$ cat src/rtl/uart_rx_async_pkg.sv
// Shared UART receive definitions: FSM state encoding, oversample ratio and parity helper.
package uart_rx_async_pkg;

    localparam int unsigned OVERSAMPLE = 16;

    typedef enum logic [2:0] {
        ST_IDLE   = 3'd0,
        ST_START  = 3'd1,
        ST_DATA   = 3'd2,
        ST_PARITY = 3'd3,
        ST_STOP   = 3'd4
    } rx_state_e;

    // Expected parity bit for a data word: even parity when odd == 0.
    function automatic logic parity_of(input logic [7:0] data, input logic odd);
        return (^data) ^ odd;
    endfunction

endpackage

$ cat src/rtl/uart_rx_sync.sv
// Metastability synchroniser for the asynchronous rx line; presets to idle-high.
module uart_rx_sync #(
    parameter int unsigned SYNC_STAGES = 2
) (
    input  logic clk,
    input  logic reset_n,
    input  logic rx,
    output logic rx_s
);

    logic [SYNC_STAGES-1:0] sync_d;
    logic [SYNC_STAGES-1:0] sync_q;

    // Shift the raw line one stage deeper each clock.
    always_comb begin
        sync_d = {sync_q[SYNC_STAGES-2:0], rx};
    end

    // Synchroniser flops, reset to the idle line level.
    always_ff @(posedge clk or negedge reset_n) begin
        if (!reset_n) begin
            sync_q <= '1;
        end else begin
            sync_q <= sync_d;
        end
    end

    assign rx_s = sync_q[SYNC_STAGES-1];

endmodule

$ cat src/rtl/uart_rx_async.sv
// UART receive engine driven by a 16x baud strobe: start validation, 7/8-bit deserialisation,
// optional parity, stop check and a ready/overflow handshake towards the host.
module uart_rx_async
    import uart_rx_async_pkg::*;
#(
    parameter int unsigned SYNC_STAGES = 2,
    parameter int unsigned MID_SAMPLE  = 7
) (
    input  logic       clk,
    input  logic       reset_n,
    input  logic       baud_clock,
    input  logic       rx,
    input  logic       bit8,
    input  logic       parity_en,
    input  logic       odd_n_even,
    input  logic       read_rx_byte,
    output logic [7:0] rx_byte,
    output logic       rx_ready,
    output logic       parity_err,
    output logic       framing_err,
    output logic       overflow,
    output logic       rx_idle
);

    localparam logic [3:0] MID      = 4'(MID_SAMPLE);
    localparam logic [3:0] TICK_MAX = 4'(OVERSAMPLE - 1);

    logic       rx_s;
    logic       mid_s;
    logic [3:0] tick_inc_s;
    logic [2:0] last_bit_s;

    rx_state_e  state_d,     state_q;
    logic [3:0] tick_cnt_d,  tick_cnt_q;
    logic [2:0] bit_cnt_d,   bit_cnt_q;
    logic [7:0] shift_d,     shift_q;
    logic       cfg_bit8_d,  cfg_bit8_q;
    logic       cfg_par_d,   cfg_par_q;
    logic       cfg_odd_d,   cfg_odd_q;
    logic       par_bad_d,   par_bad_q;
    logic       stop_bit_d,  stop_bit_q;
    logic       done_d,      done_q;
    logic       idle_d,      idle_q;

    logic [7:0] rx_byte_d,     rx_byte_q;
    logic       rx_ready_d,    rx_ready_q;
    logic       parity_err_d,  parity_err_q;
    logic       framing_err_d, framing_err_q;
    logic       overflow_d,    overflow_q;

    uart_rx_sync #(.SYNC_STAGES(SYNC_STAGES)) u_sync (
        .clk     (clk),
        .reset_n (reset_n),
        .rx      (rx),
        .rx_s    (rx_s)
    );

    assign mid_s      = (tick_cnt_q == MID);
    assign tick_inc_s = (tick_cnt_q == TICK_MAX) ? 4'd0 : tick_cnt_q + 4'd1;
    assign last_bit_s = cfg_bit8_q ? 3'd7 : 3'd6;

    // Frame FSM next state; everything except done holds between baud ticks.
    always_comb begin
        state_d    = state_q;
        tick_cnt_d = tick_cnt_q;
        bit_cnt_d  = bit_cnt_q;
        shift_d    = shift_q;
        cfg_bit8_d = cfg_bit8_q;
        cfg_par_d  = cfg_par_q;
        cfg_odd_d  = cfg_odd_q;
        par_bad_d  = par_bad_q;
        stop_bit_d = stop_bit_q;
        done_d     = 1'b0;
        if (baud_clock) begin
            tick_cnt_d = tick_inc_s;
            case (state_q)
                ST_IDLE: begin
                    tick_cnt_d = 4'd0;
                    if (!rx_s) begin
                        state_d = ST_START;
                    end else begin
                        state_d = ST_IDLE;
                    end
                end
                ST_START: begin
                    if (mid_s && rx_s) begin
                        state_d = ST_IDLE;
                    end else if (mid_s) begin
                        state_d    = ST_DATA;
                        bit_cnt_d  = 3'd0;
                        shift_d    = 8'd0;
                        par_bad_d  = 1'b0;
                        cfg_bit8_d = bit8;
                        cfg_par_d  = parity_en;
                        cfg_odd_d  = odd_n_even;
                    end else begin
                        state_d = ST_START;
                    end
                end
                ST_DATA: begin
                    if (mid_s) begin
                        shift_d[bit_cnt_q] = rx_s;
                        if (bit_cnt_q == last_bit_s) begin
                            state_d = cfg_par_q ? ST_PARITY : ST_STOP;
                        end else begin
                            bit_cnt_d = bit_cnt_q + 3'd1;
                        end
                    end else begin
                        state_d = ST_DATA;
                    end
                end
                ST_PARITY: begin
                    if (mid_s) begin
                        par_bad_d = (rx_s != parity_of(shift_q, cfg_odd_q));
                        state_d   = ST_STOP;
                    end else begin
                        state_d = ST_PARITY;
                    end
                end
                ST_STOP: begin
                    if (mid_s) begin
                        stop_bit_d = rx_s;
                        done_d     = 1'b1;
                        state_d    = ST_IDLE;
                    end else begin
                        state_d = ST_STOP;
                    end
                end
                default: begin
                    state_d = ST_IDLE;
                end
            endcase
        end else begin
            state_d = state_q;
        end
        idle_d = (state_d == ST_IDLE);
    end

    // Frame FSM and datapath registers.
    always_ff @(posedge clk or negedge reset_n) begin
        if (!reset_n) begin
            state_q    <= ST_IDLE;
            tick_cnt_q <= 4'd0;
            bit_cnt_q  <= 3'd0;
            shift_q    <= 8'd0;
            cfg_bit8_q <= 1'b0;
            cfg_par_q  <= 1'b0;
            cfg_odd_q  <= 1'b0;
            par_bad_q  <= 1'b0;
            stop_bit_q <= 1'b1;
            done_q     <= 1'b0;
            idle_q     <= 1'b1;
        end else begin
            state_q    <= state_d;
            tick_cnt_q <= tick_cnt_d;
            bit_cnt_q  <= bit_cnt_d;
            shift_q    <= shift_d;
            cfg_bit8_q <= cfg_bit8_d;
            cfg_par_q  <= cfg_par_d;
            cfg_odd_q  <= cfg_odd_d;
            par_bad_q  <= par_bad_d;
            stop_bit_q <= stop_bit_d;
            done_q     <= done_d;
            idle_q     <= idle_d;
        end
    end

    // Host-facing status: completion loads data/errors; a read in the same clk suppresses overflow.
    always_comb begin
        rx_byte_d     = rx_byte_q;
        rx_ready_d    = rx_ready_q;
        parity_err_d  = parity_err_q;
        framing_err_d = framing_err_q;
        overflow_d    = overflow_q;
        if (done_q) begin
            rx_byte_d     = shift_q;
            parity_err_d  = cfg_par_q & par_bad_q;
            framing_err_d = ~stop_bit_q;
            rx_ready_d    = 1'b1;
            if (rx_ready_q && !read_rx_byte) begin
                overflow_d = 1'b1;
            end else if (rx_ready_q) begin
                overflow_d = 1'b0;
            end else begin
                overflow_d = overflow_q;
            end
        end else if (read_rx_byte && rx_ready_q) begin
            rx_ready_d = 1'b0;
            overflow_d = 1'b0;
        end else begin
            rx_ready_d = rx_ready_q;
        end
    end

    // Host-facing status registers.
    always_ff @(posedge clk or negedge reset_n) begin
        if (!reset_n) begin
            rx_byte_q     <= 8'd0;
            rx_ready_q    <= 1'b0;
            parity_err_q  <= 1'b0;
            framing_err_q <= 1'b0;
            overflow_q    <= 1'b0;
        end else begin
            rx_byte_q     <= rx_byte_d;
            rx_ready_q    <= rx_ready_d;
            parity_err_q  <= parity_err_d;
            framing_err_q <= framing_err_d;
            overflow_q    <= overflow_d;
        end
    end

    assign rx_byte     = rx_byte_q;
    assign rx_ready    = rx_ready_q;
    assign parity_err  = parity_err_q;
    assign framing_err = framing_err_q;
    assign overflow    = overflow_q;
    assign rx_idle     = idle_q;

endmodule

$ cat config.mk
export PLATFORM = asap7
export DESIGN_NAME = uart_rx_async
export DESIGN_NICKNAME = d
export VERILOG_FILES = /design/src/rtl/uart_rx_async_pkg.sv /design/src/rtl/uart_rx_sync.sv /design/src/rtl/uart_rx_async.sv
export SDC_FILE = /design/constraint.sdc
export NUM_CORES = 1
export LEC_CHECK = 0
export BUFFER_PORTS_ARGS = -buffer_cell BUFx2_ASAP7_75t_R
export CAP_MARGIN = 5
export CELL_PAD_IN_SITES_DETAIL_PLACEMENT = 1
export CELL_PAD_IN_SITES_GLOBAL_PLACEMENT = 2
export CORE_UTILIZATION = 45
export CORNER = BC
export CTS_BUF_LIST = BUFx8_ASAP7_75t_R
export CTS_CLUSTER_DIAMETER = 10
export DETAILED_ROUTE_END_ITERATION = 10
export HOLD_SLACK_MARGIN = 15.0
export PLACE_DENSITY = 0.95
export SETUP_SLACK_MARGIN = 15.0
export SLEW_MARGIN = 20
export SYNTH_ARGS = -nofsm -noshare
export SYNTH_HDL_FRONTEND = slang
export SYNTH_HIERARCHICAL = 1
export SYNTH_MINIMUM_KEEP_SIZE = 0
export SYNTH_SLANG_ARGS = --single-unit
$ cat constraint.sdc
# times in ps, capacitances in fF
create_clock -name clk -period 285 [get_ports clk]
set_clock_uncertainty 20 [all_clocks]
set_input_delay 14.25 -clock clk [delete_from_list [all_inputs] [get_ports clk]]
set_output_delay 14.25 -clock clk [all_outputs]
set_load 5 [all_outputs]
==> flow_summary.toml, run 1 <==
[yosys]
synth_cell_types = 35
ys_ff_latch = 39
synth.largest_area_cell = "DFFASRHQNx1"
synth_top_area_frac = 0.446
synth-main-ff-cell = "DFFASRHQNx1"
async_flop_share = 1.00
seq_area_frac_synth = 0.446
syn_inst = 234
syn_area_um2 = 33.1
synth_warnings = 33
synth_most_common_cell = "DFFASRHQNx1"
synth_common_cells = "39 x DFFASRHQNx1, 33 x INVx1, 24 x NAND2x1"
synth_area_leaders = "DFFASRHQNx1 45%, OA21x2 6.5%, NAND2x1 6.3%"
syn_area_per_cell_um2 = 0.142

[floorplan]
initial_core_util = 0.464
die_width_um = 10.6
coreArea_um2 = 71.4
die_h_um = 10.6
ios = 21
die_area_um2 = 112
rows = 31

[global_route]
overflow = 0
first_global_vias = 2258
grt_pass1_wl_um = 1050
grt_max_degree = 40
grt_usage = 0.0730

[clock_network]
clkTransAtPathRegs_ps = 12
ctsRootBufferMaster = "BUFx8"
hold_buffers = 30
cts-resized-gates = 0
cts_made_buffers = 5
cts.sinks = 39
cts_tree = "done"
cts_setup_buffers = 0
clk_latency_ps = 36
h-tree-depth = 2
cts_buffer_depth = 2

[route]
route.m3.wl_um = 327
drt_pass1_iterations = 2
wire_per_inst_um = 1.64
vias_per_cell = 6.03
drt-initial-drc-count = 77
drt-m2-wl_um = 244
ant_nets = 0
wl_m4_um = 39
wl_um = 626
num_vias = 2298
remaining_drc_errors = 0

[worst_setup_path]
r2r_slack_ps = 54
cp-end-kind = "flop"
cp.arrival_ps = 234
crit_required_ps = 289
cp-start-kind = "flop"
criticalPathCategory = "reg2reg"
cp_max_fo = 9

[power_and_ir_drop]
p_sw_mw = 0.395
p_leak_nw = 20.9
cell_internal_pwr_mw = 0.600
peakVddDrop_v = 0.00458
seqPwrFrac = 0.342
power_density_nw_per_um2 = 24500
power_frac_comb = 0.486
clkPwrFrac = 0.172
power.total_mw = 0.995
power.share.switching = 0.397

[final_layout]
fin_area_um2 = 40.5
syn_to_final_growth_pct = 22.4
final_nets = 326
ff_latch_area_um2 = 14.8
drive_above_1_share = 0.364
fillers = 532
num_antenna_cells = 0
multi_input_area_um2 = 15.5

[sta]
fin_tns_setup_ps = 0
min_period_over_period = 0.810
hold_viol = 0
slew_headroom = 0.579
fmax_ghz = 4.33
setup_ws_ps = 54.1
fin_crit_ps = 231
worst_pin_slew_ps = 135
rsz0062_at_grt = "no"
slew_viol_final = 0
finalSetupViolCount = 0

[job]
drv_cap = 0

[placed_design]
place.gp.congestion = 0.516
post-place-ws_ps = 61.6
io_buffer_count = 20
place_area_um2 = 37.2
hpwl_um = 439

[status]
status = "finished, final reports clean"

[hold_path]
hold_path_class = "in2async"
-- cell usage in the layout, fill, tap and decap left out, drive strengths merged, types with 3 or more instances in the layout --
master,Yosys,layout
AND2,7,7
XNOR2,11,11
AND3,7,7
DFFASRHQN,39,39
OA21,21,21
OR2,3,3
OAI22,3,3
OR3,9,9
AND4,13,13
OR4,6,6
AO21,13,13
NOR2,6,6
TIEHI,2,39
INV,36,38
OAI21,8,8
OA211,3,3
BUF,12,58
NAND2,24,24
-- layout make-up --
type                       count  share of cell area
multi-input combinational    145               0.383
sequential                    39               0.365
timing repair buffer          52              0.0942
tap                           62              0.0446
inverter                      36              0.0421
tie                           39              0.0421
clock buffer                   6              0.0259
clock inverter                 2             0.00324
-- registers in the layout, summed over array words and instances (netlist names), 2 cells and up --
register and flops:
bit_cnt_q 3, rx_byte 8, shift_q 8, state_q 3, tick_cnt_q 4, u_sync/sync_q 2
-- critical path: stages, from the launching register on --
cell and delay (ps):
DFFASRHQNx1 73, INVx6 16, NAND2x1 11, OR5x1 53
NAND2x1 14, OA21x2 17, BUFx2 13
-- kinds of logic after synthesis --
kind of cell | Yosys count | share of synthesized area
AO/OA/AOI/OAI | 54 | 0.182
other | 2 | 0.00264
buffers and inverters | 48 | 0.0823
AND/OR/NAND/NOR | 78 | 0.223
flip-flops | 39 | 0.446
XOR/XNOR | 13 | 0.0638
-- final timing paths --
check / start / end / cells past startpoint
worst max-delay path: state_q[0]$_DFF_PN0_ / cfg_par_q$_DFFE_PN0P_ / 6
worst min-delay path: reset_n / tick_cnt_q[0]$_DFFE_PN0P_ / 4
worst max register to register: state_q[0]$_DFF_PN0_ / cfg_par_q$_DFFE_PN0P_ / 6
worst min register to register: u_sync/sync_q[0]$_DFF_PN1_ / u_sync/sync_q[1]$_DFF_PN1_ / 1
max in group asynchronous: reset_n / u_sync/sync_q[1]$_DFF_PN1_ / 4
min in group clk: u_sync/sync_q[0]$_DFF_PN1_ / u_sync/sync_q[1]$_DFF_PN1_ / 1
-- per-stage QoR --
step / hold WS [ps] / cells / utilization
after CTS: 15.4 / 381 / 0.568
after global routing: 15.5 / 381 / 0.568
after global placement: -4.60 / 343 / 0.521
after floorplan: -31.5 / 271 / -
after detailed placement: -4.53 / 343 / 0.521
final: 13.6 / 381 / 0.568
-- power by group through the flow --
stage               Combinational [mW]  Clock (mW)  Sequential [mW]
finish                           0.483       0.171            0.341
global route                     0.504       0.179            0.346
CTS                              0.484       0.174            0.341
detailed placement               0.463           0            0.344
global placement                 0.460           0            0.343
floorplan                        0.456           0            0.304
-- per-layer routing --
metal / vias up / part of all wire / global-route usage
M1: 904 / - / -
M6: 0 / 0 / 0
M7: - / 0 / 0
M3: 91 / 0.52 / 0.158
M2: 1285 / 0.39 / 0.153
M5: 0 / 0.022 / 0.0209
M4: 18 / 0.062 / 0.0215
No activity file was read; power rests on OpenSTA's default activity.
==> run 2: changes to the inputs <==
--- a/config.mk
+++ b/config.mk
@@ -9,13 +9,13 @@
 export CAP_MARGIN = 5
 export CELL_PAD_IN_SITES_DETAIL_PLACEMENT = 1
 export CELL_PAD_IN_SITES_GLOBAL_PLACEMENT = 2
-export CORE_UTILIZATION = 45
+export CORE_UTILIZATION = 42
 export CORNER = BC
 export CTS_BUF_LIST = BUFx8_ASAP7_75t_R
 export CTS_CLUSTER_DIAMETER = 10
 export DETAILED_ROUTE_END_ITERATION = 10
 export HOLD_SLACK_MARGIN = 15.0
-export PLACE_DENSITY = 0.95
+export PLACE_DENSITY = 0.93
 export SETUP_SLACK_MARGIN = 15.0
 export SLEW_MARGIN = 20
 export SYNTH_ARGS = -nofsm -noshare
==> constraint.sdc (replaced) <==
# times in ps, capacitances in fF
create_clock -name clk -period 230 [get_ports clk]
set_clock_uncertainty 20 [all_clocks]
set_input_delay 11.5 -clock clk [delete_from_list [all_inputs] [get_ports clk]]
set_output_delay 11.5 -clock clk [all_outputs]
set_load 5 [all_outputs]
==> run 2 against run 1 <==
Net effect:
- non-clock buffer count rose by 10
- fmax is 9.2% higher
- final area increased by 1.9%
- sequential share of layout area shrank 0.68 points
- highest routed layer unchanged
- via count grew 0.78%
- global-route usage down 0.39 points
- hold slack improved by 1.4 ps
- clock-buffer cell count fell by 1
- setup slack got worse by 35 ps
- first-iteration DRC count fell by 47%
==> flow_summary.toml, run 2 (synthesis results as in run 1) <==
[final_layout]
syn_to_final_growth_pct = 24.7
multi_input_area_um2 = 15.6
final_common_cell = "BUFx2"
drive_above_1_share = 0.386
num_antenna_cells = 0
final_nets = 336
ff_latch_area_um2 = 14.8
fillers = 563
fin_area_um2 = 41.3
final_cell_mix = "53 x BUFx2, 39 x DFFASRHQNx1, 39 x TIEHIx1, 33 x INVx1, 24 x NAND2x1"

[clock_network]
cts_made_buffers = 5
clkTransAtPathRegs_ps = 13
cts_buffer_depth = 2
cts_tree = "done"
ctsRootBufferMaster = "BUFx8"
h-tree-depth = 2
cts.sinks = 39
clk_latency_ps = 37

[worst_setup_path]
cp.arrival_ps = 215
cp_max_fo = 8
r2r_slack_ps = 19
criticalPathCategory = "reg2reg"
cp-start-kind = "flop"
crit_required_ps = 233
cp-end-kind = "flop"

[route]
wl_m4_um = 31
wire_per_inst_um = 1.65
num_vias = 2316
remaining_drc_errors = 0
drt-m2-wl_um = 258
route.m3.wl_um = 347
wl_um = 650
drt_pass1_iterations = 2
drt-initial-drc-count = 41
ant_nets = 0
vias_per_cell = 5.89

[sta]
fmax_ghz = 4.73
worst_pin_slew_ps = 136
slew_headroom = 0.575
min_period_over_period = 0.919
setup_ws_ps = 18.6
hold_viol = 0
fin_crit_ps = 211
finalSetupViolCount = 0
slew_viol_final = 0
rsz0062_at_grt = "no"
fin_tns_setup_ps = 0

[power_and_ir_drop]
peakVddDrop_v = 0.00548
p_leak_nw = 21.5
seqPwrFrac = 0.315
power_frac_comb = 0.529
clkPwrFrac = 0.156
p_sw_mw = 0.493
power.share.switching = 0.400
power_density_nw_per_um2 = 29900
cell_internal_pwr_mw = 0.741

[placed_design]
place.gp.congestion = 0.507
io_buffer_count = 20
place_area_um2 = 37.8
hpwl_um = 463
post-place-ws_ps = 18.1

[global_route]
grt_usage = 0.0691
first_global_vias = 2227
overflow = 0
grt_max_degree = 40
grt_pass1_wl_um = 1070

[status]
status = "finished, final reports clean"

[floorplan]
coreArea_um2 = 76.5
rows = 32
die_area_um2 = 118
initial_core_util = 0.433
die_width_um = 10.9
ios = 21
die_h_um = 10.9

[job]
drv_cap = 0

[hold_path]
hold_path_class = "reg2reg"
-- run 2: cell types whose count changed in the layout (fill, tap and decap cells not counted), sizes merged --
| cell | previous run | this run |
|---|---|---|
| BUF | 58 | 67 |
| INV | 38 | 39 |
-- run 2: critical path, stage by stage (launching register included) --
cell and delay [ps]:
DFFASRHQNx1 56, NOR2x2 17, AND4x1 37, AND3x4 28, AND4x1 24, AO21x1 12
-- run 2: per-layer routing --
metal | GRT usage | part of all wire
M2 | 0.149 | 0.40
M3 | 0.149 | 0.53
M4 | 0.0177 | 0.048
M5 | 0.0194 | 0.020
M6 | 0 | 0
M7 | 0 | 0
-- run 2: per-stage QoR --
stage / hold slack, ps / util / power [mW] / std cells
2_1_floorplan: -34.3 / - / 0.941 / 271
3_3_place_gp: -7.37 / 0.494 / 1.01 / 351
3_5_place_dp: -7.35 / 0.494 / 1.02 / 351
4_1_cts: 15.0 / 0.539 / 1.23 / 392
5_1_grt: 16.0 / 0.540 / 1.28 / 393
6_report: 14.9 / 0.540 / 1.23 / 393
-- run 2: repair_timing --
action,CTS,global route
endpoints found under the setup margin,0,8
setup buffers,0,1
gates resized for setup,0,1
hold buffers,33,0
hold endpoints to repair,58,0
-- run 2: cell type report --
class,count,share of cell area
clock buffers,5,0.0212
clock inverters,3,0.00423
inverters,36,0.0413
multi-input cells,145,0.377
flip-flops and latches,39,0.358
well taps,64,0.0452
tie cells,39,0.0413
repair buffers,62,0.113
-- run 2: power groups by stage --
| stage | Clock (mW) | Sequential, mW | Combinational (mW) |
|---|---|---|---|
| CTS | 0.196 | 0.391 | 0.647 |
| global placement | 0 | 0.394 | 0.620 |
| finish | 0.193 | 0.389 | 0.653 |
| floorplan | 0 | 0.376 | 0.565 |
| global route | 0.202 | 0.395 | 0.680 |
| detailed placement | 0 | 0.396 | 0.627 |
-- run 2: worst paths after layout --
check,cells after the start,to,startpoint
worst max-delay path,5,shift_q[4]$_DFFE_PN0P_,tick_cnt_q[0]$_DFFE_PN0P_
worst min-delay path,1,u_sync/sync_q[1]$_DFF_PN1_,u_sync/sync_q[0]$_DFF_PN1_
worst max register to register,5,shift_q[4]$_DFFE_PN0P_,tick_cnt_q[0]$_DFFE_PN0P_
worst min register to register,1,u_sync/sync_q[1]$_DFF_PN1_,u_sync/sync_q[0]$_DFF_PN1_
max in group asynchronous,5,stop_bit_q$_DFFE_PN1P_,reset_n
min in group asynchronous,5,tick_cnt_q[2]$_DFFE_PN0P_,reset_n
==> run 3: changes to the inputs <==
--- a/config.mk
+++ b/config.mk
@@ -11,7 +11,7 @@
 export CELL_PAD_IN_SITES_GLOBAL_PLACEMENT = 2
 export CORE_UTILIZATION = 42
 export CORNER = BC
-export CTS_BUF_LIST = BUFx8_ASAP7_75t_R
+export CTS_BUF_LIST = BUFx4_ASAP7_75t_R BUFx8_ASAP7_75t_R
 export CTS_CLUSTER_DIAMETER = 10
 export DETAILED_ROUTE_END_ITERATION = 10
 export HOLD_SLACK_MARGIN = 15.0
==> run 3 against run 2 <==
Net effect:
- clock power shrank 26%
- register-to-register slack is essentially flat
- flip-flop and latch count is the same
- via count grew 0.30%
- setup slack gained 0.54 ps
- die area is the same
- critical endpoint is now bit_cnt_q[1]$_DFFE_PN0P_
==> flow_summary.toml, run 3 (synthesis results as in run 1) <==
[clock_network]
clk_latency_ps = 42
h-tree-depth = 2
clkTransAtPathRegs_ps = 18
cts.sinks = 39
cts_made_buffers = 5
cts_buffer_depth = 2
ctsRootBufferMaster = "BUFx4"
cts_tree = "done"

[global_route]
first_global_vias = 2224
grt_pass1_wl_um = 1060
grt_usage = 0.0683
use_m4 = 0.0164
grtUsagem3 = 0.146
overflow = 0
busiest_layer = "M2"
grt_max_degree = 40
grt.m2_usage = 0.151

[power_and_ir_drop]
peakVddDrop_v = 0.00510
clkPwrFrac = 0.120
power_frac_comb = 0.552
power_density_nw_per_um2 = 28600
p_leak_nw = 21.3
cell_internal_pwr_mw = 0.692
p_sw_mw = 0.488
power.share.switching = 0.414
seqPwrFrac = 0.328

[placed_design]
dp.cells = 351
io_buffer_count = 20
place.gp.congestion = 0.507
post-place-ws_ps = 18.1
hpwl_um = 463

[final_layout]
final_util = 0.539
final_common_cell = "BUFx2"
syn_to_final_growth_pct = 24.5
fin_cells = 397
drive_above_1_share = 0.396
num_antenna_cells = 0
final_nets = 340
multi_input_area_um2 = 15.6
fillers = 567
ff_latch_area_um2 = 14.8
final_cell_mix = "57 x BUFx2, 39 x DFFASRHQNx1, 39 x TIEHIx1, 33 x INVx1, 24 x NAND2x1"

[sta]
slew_viol_final = 0
slew_headroom = 0.581
holdWs_ps = 15.0
hold_viol = 0
worst_pin_slew_ps = 134
setup_ws_ps = 19.2
fmax_ghz = 4.74
min_period_over_period = 0.917
fin_tns_setup_ps = 0
finalSetupViolCount = 0
rsz0062_at_grt = "no"
fin_crit_ps = 211

[floorplan]
die_h_um = 10.9
die_area_um2 = 118
coreArea_um2 = 76.5
ios = 21
die_width_um = 10.9
initial_core_util = 0.433
rows = 32

[worst_setup_path]
critPathTopFamily = "compound AO/OA/AOI/OAI gates"
regToRegEndpoint = "bit_cnt_q[1]$_DFFE_PN0P_"
cp_max_fo = 7
rr_worst_depth = 5
r2r_slack_ps = 19
crit_buf_inv = 0
slowest_stage = "DFFASRHQNx1"
r2r_start = "tick_cnt_q[0]$_DFFE_PN0P_"
slowest_delay_ps = 57
cp-start-kind = "flop"
path_cells = "NOR2x2 > AND3x1 > OA211x2 > OA211x2 > OAI22x1"
cp.arrival_ps = 219
criticalPathCategory = "reg2reg"
crit_required_ps = 238
critPathMostFrequentCell = "OA211x2"
cp-end-kind = "flop"

[route]
vias_per_cell = 5.85
wire_per_inst_um = 1.62
wl_um = 643
num_vias = 2323
remaining_drc_errors = 0
drt_pass1_iterations = 2
drt-initial-drc-count = 44
ant_nets = 0

[job]
drv_cap = 0

[hold_path]
hold_path_class = "in2async"

[status]
status = "finished, final reports clean"
## run 3: worst max path at each step
| stage | from | to | cells after the start |
|---|---|---|---|
| after global placement | state_q[0]$_DFF_PN0_ | rx_idle$_DFF_PN1_ | 5 |
| after floorplan | tick_cnt_q[0]$_DFFE_PN0P_ | bit_cnt_q[1]$_DFFE_PN0P_ | 5 |
| after CTS | tick_cnt_q[3]$_DFFE_PN0P_ | cfg_bit8_q$_DFFE_PN0P_ | 5 |
| after detailed placement | tick_cnt_q[3]$_DFFE_PN0P_ | cfg_bit8_q$_DFFE_PN0P_ | 5 |
| final | tick_cnt_q[0]$_DFFE_PN0P_ | bit_cnt_q[1]$_DFFE_PN0P_ | 5 |
| after global routing | state_q[0]$_DFF_PN0_ | rx_idle$_DFF_PN1_ | 5 |
## run 3: layer usage
metal / share of wire / routed length [µm] / vias to the layer above
M7: 0 / 0 / -
M6: 0 / 0 / 0
M5: 0.017 / 11 / 0
M4: 0.053 / 34 / 14
M3: 0.53 / 343 / 82
M2: 0.40 / 254 / 1296
M1: - / - / 931
## run 3: worst reg2reg max path, delay by kind of cell, from the launching register on
kind,cells,stage delay [ps]
simple gates,2,48
flops,1,57
compound gates,3,72
## run 3: area by class of cell
class                   instances  share of cell area
multi-input cells             145               0.377
clock inverters                 3             0.00424
well taps                      64              0.0452
clock buffers                   5              0.0124
tie cells                      39              0.0413
inverters                      36              0.0413
flip-flops and latches         39               0.358
repair buffers                 66               0.120
## run 3: metrics by stage
step | total power, mW | area (µm²)
4_1_cts | 1.18 | 41.1
3_3_place_gp | 1.01 | 37.8
6_report | 1.18 | 41.3
3_5_place_dp | 1.02 | 37.8
2_1_floorplan | 0.941 | 34.8
5_1_grt | 1.22 | 41.3
## run 3: timing repair
action,CTS,global route
hold endpoints to repair,59,0
setup buffers,0,1
endpoints found under the setup margin,0,9
gates resized for setup,0,2
hold buffers,37,0
## run 3: power by group through the flow
| stage | registers [mW] | clock network (mW) | logic [mW] |
|---|---|---|---|
| finish | 0.387 | 0.142 | 0.652 |
| global route | 0.394 | 0.151 | 0.678 |
| CTS | 0.389 | 0.145 | 0.644 |
| detailed placement | 0.396 | 0 | 0.627 |
| global placement | 0.394 | 0 | 0.620 |
| floorplan | 0.376 | 0 | 0.565 |
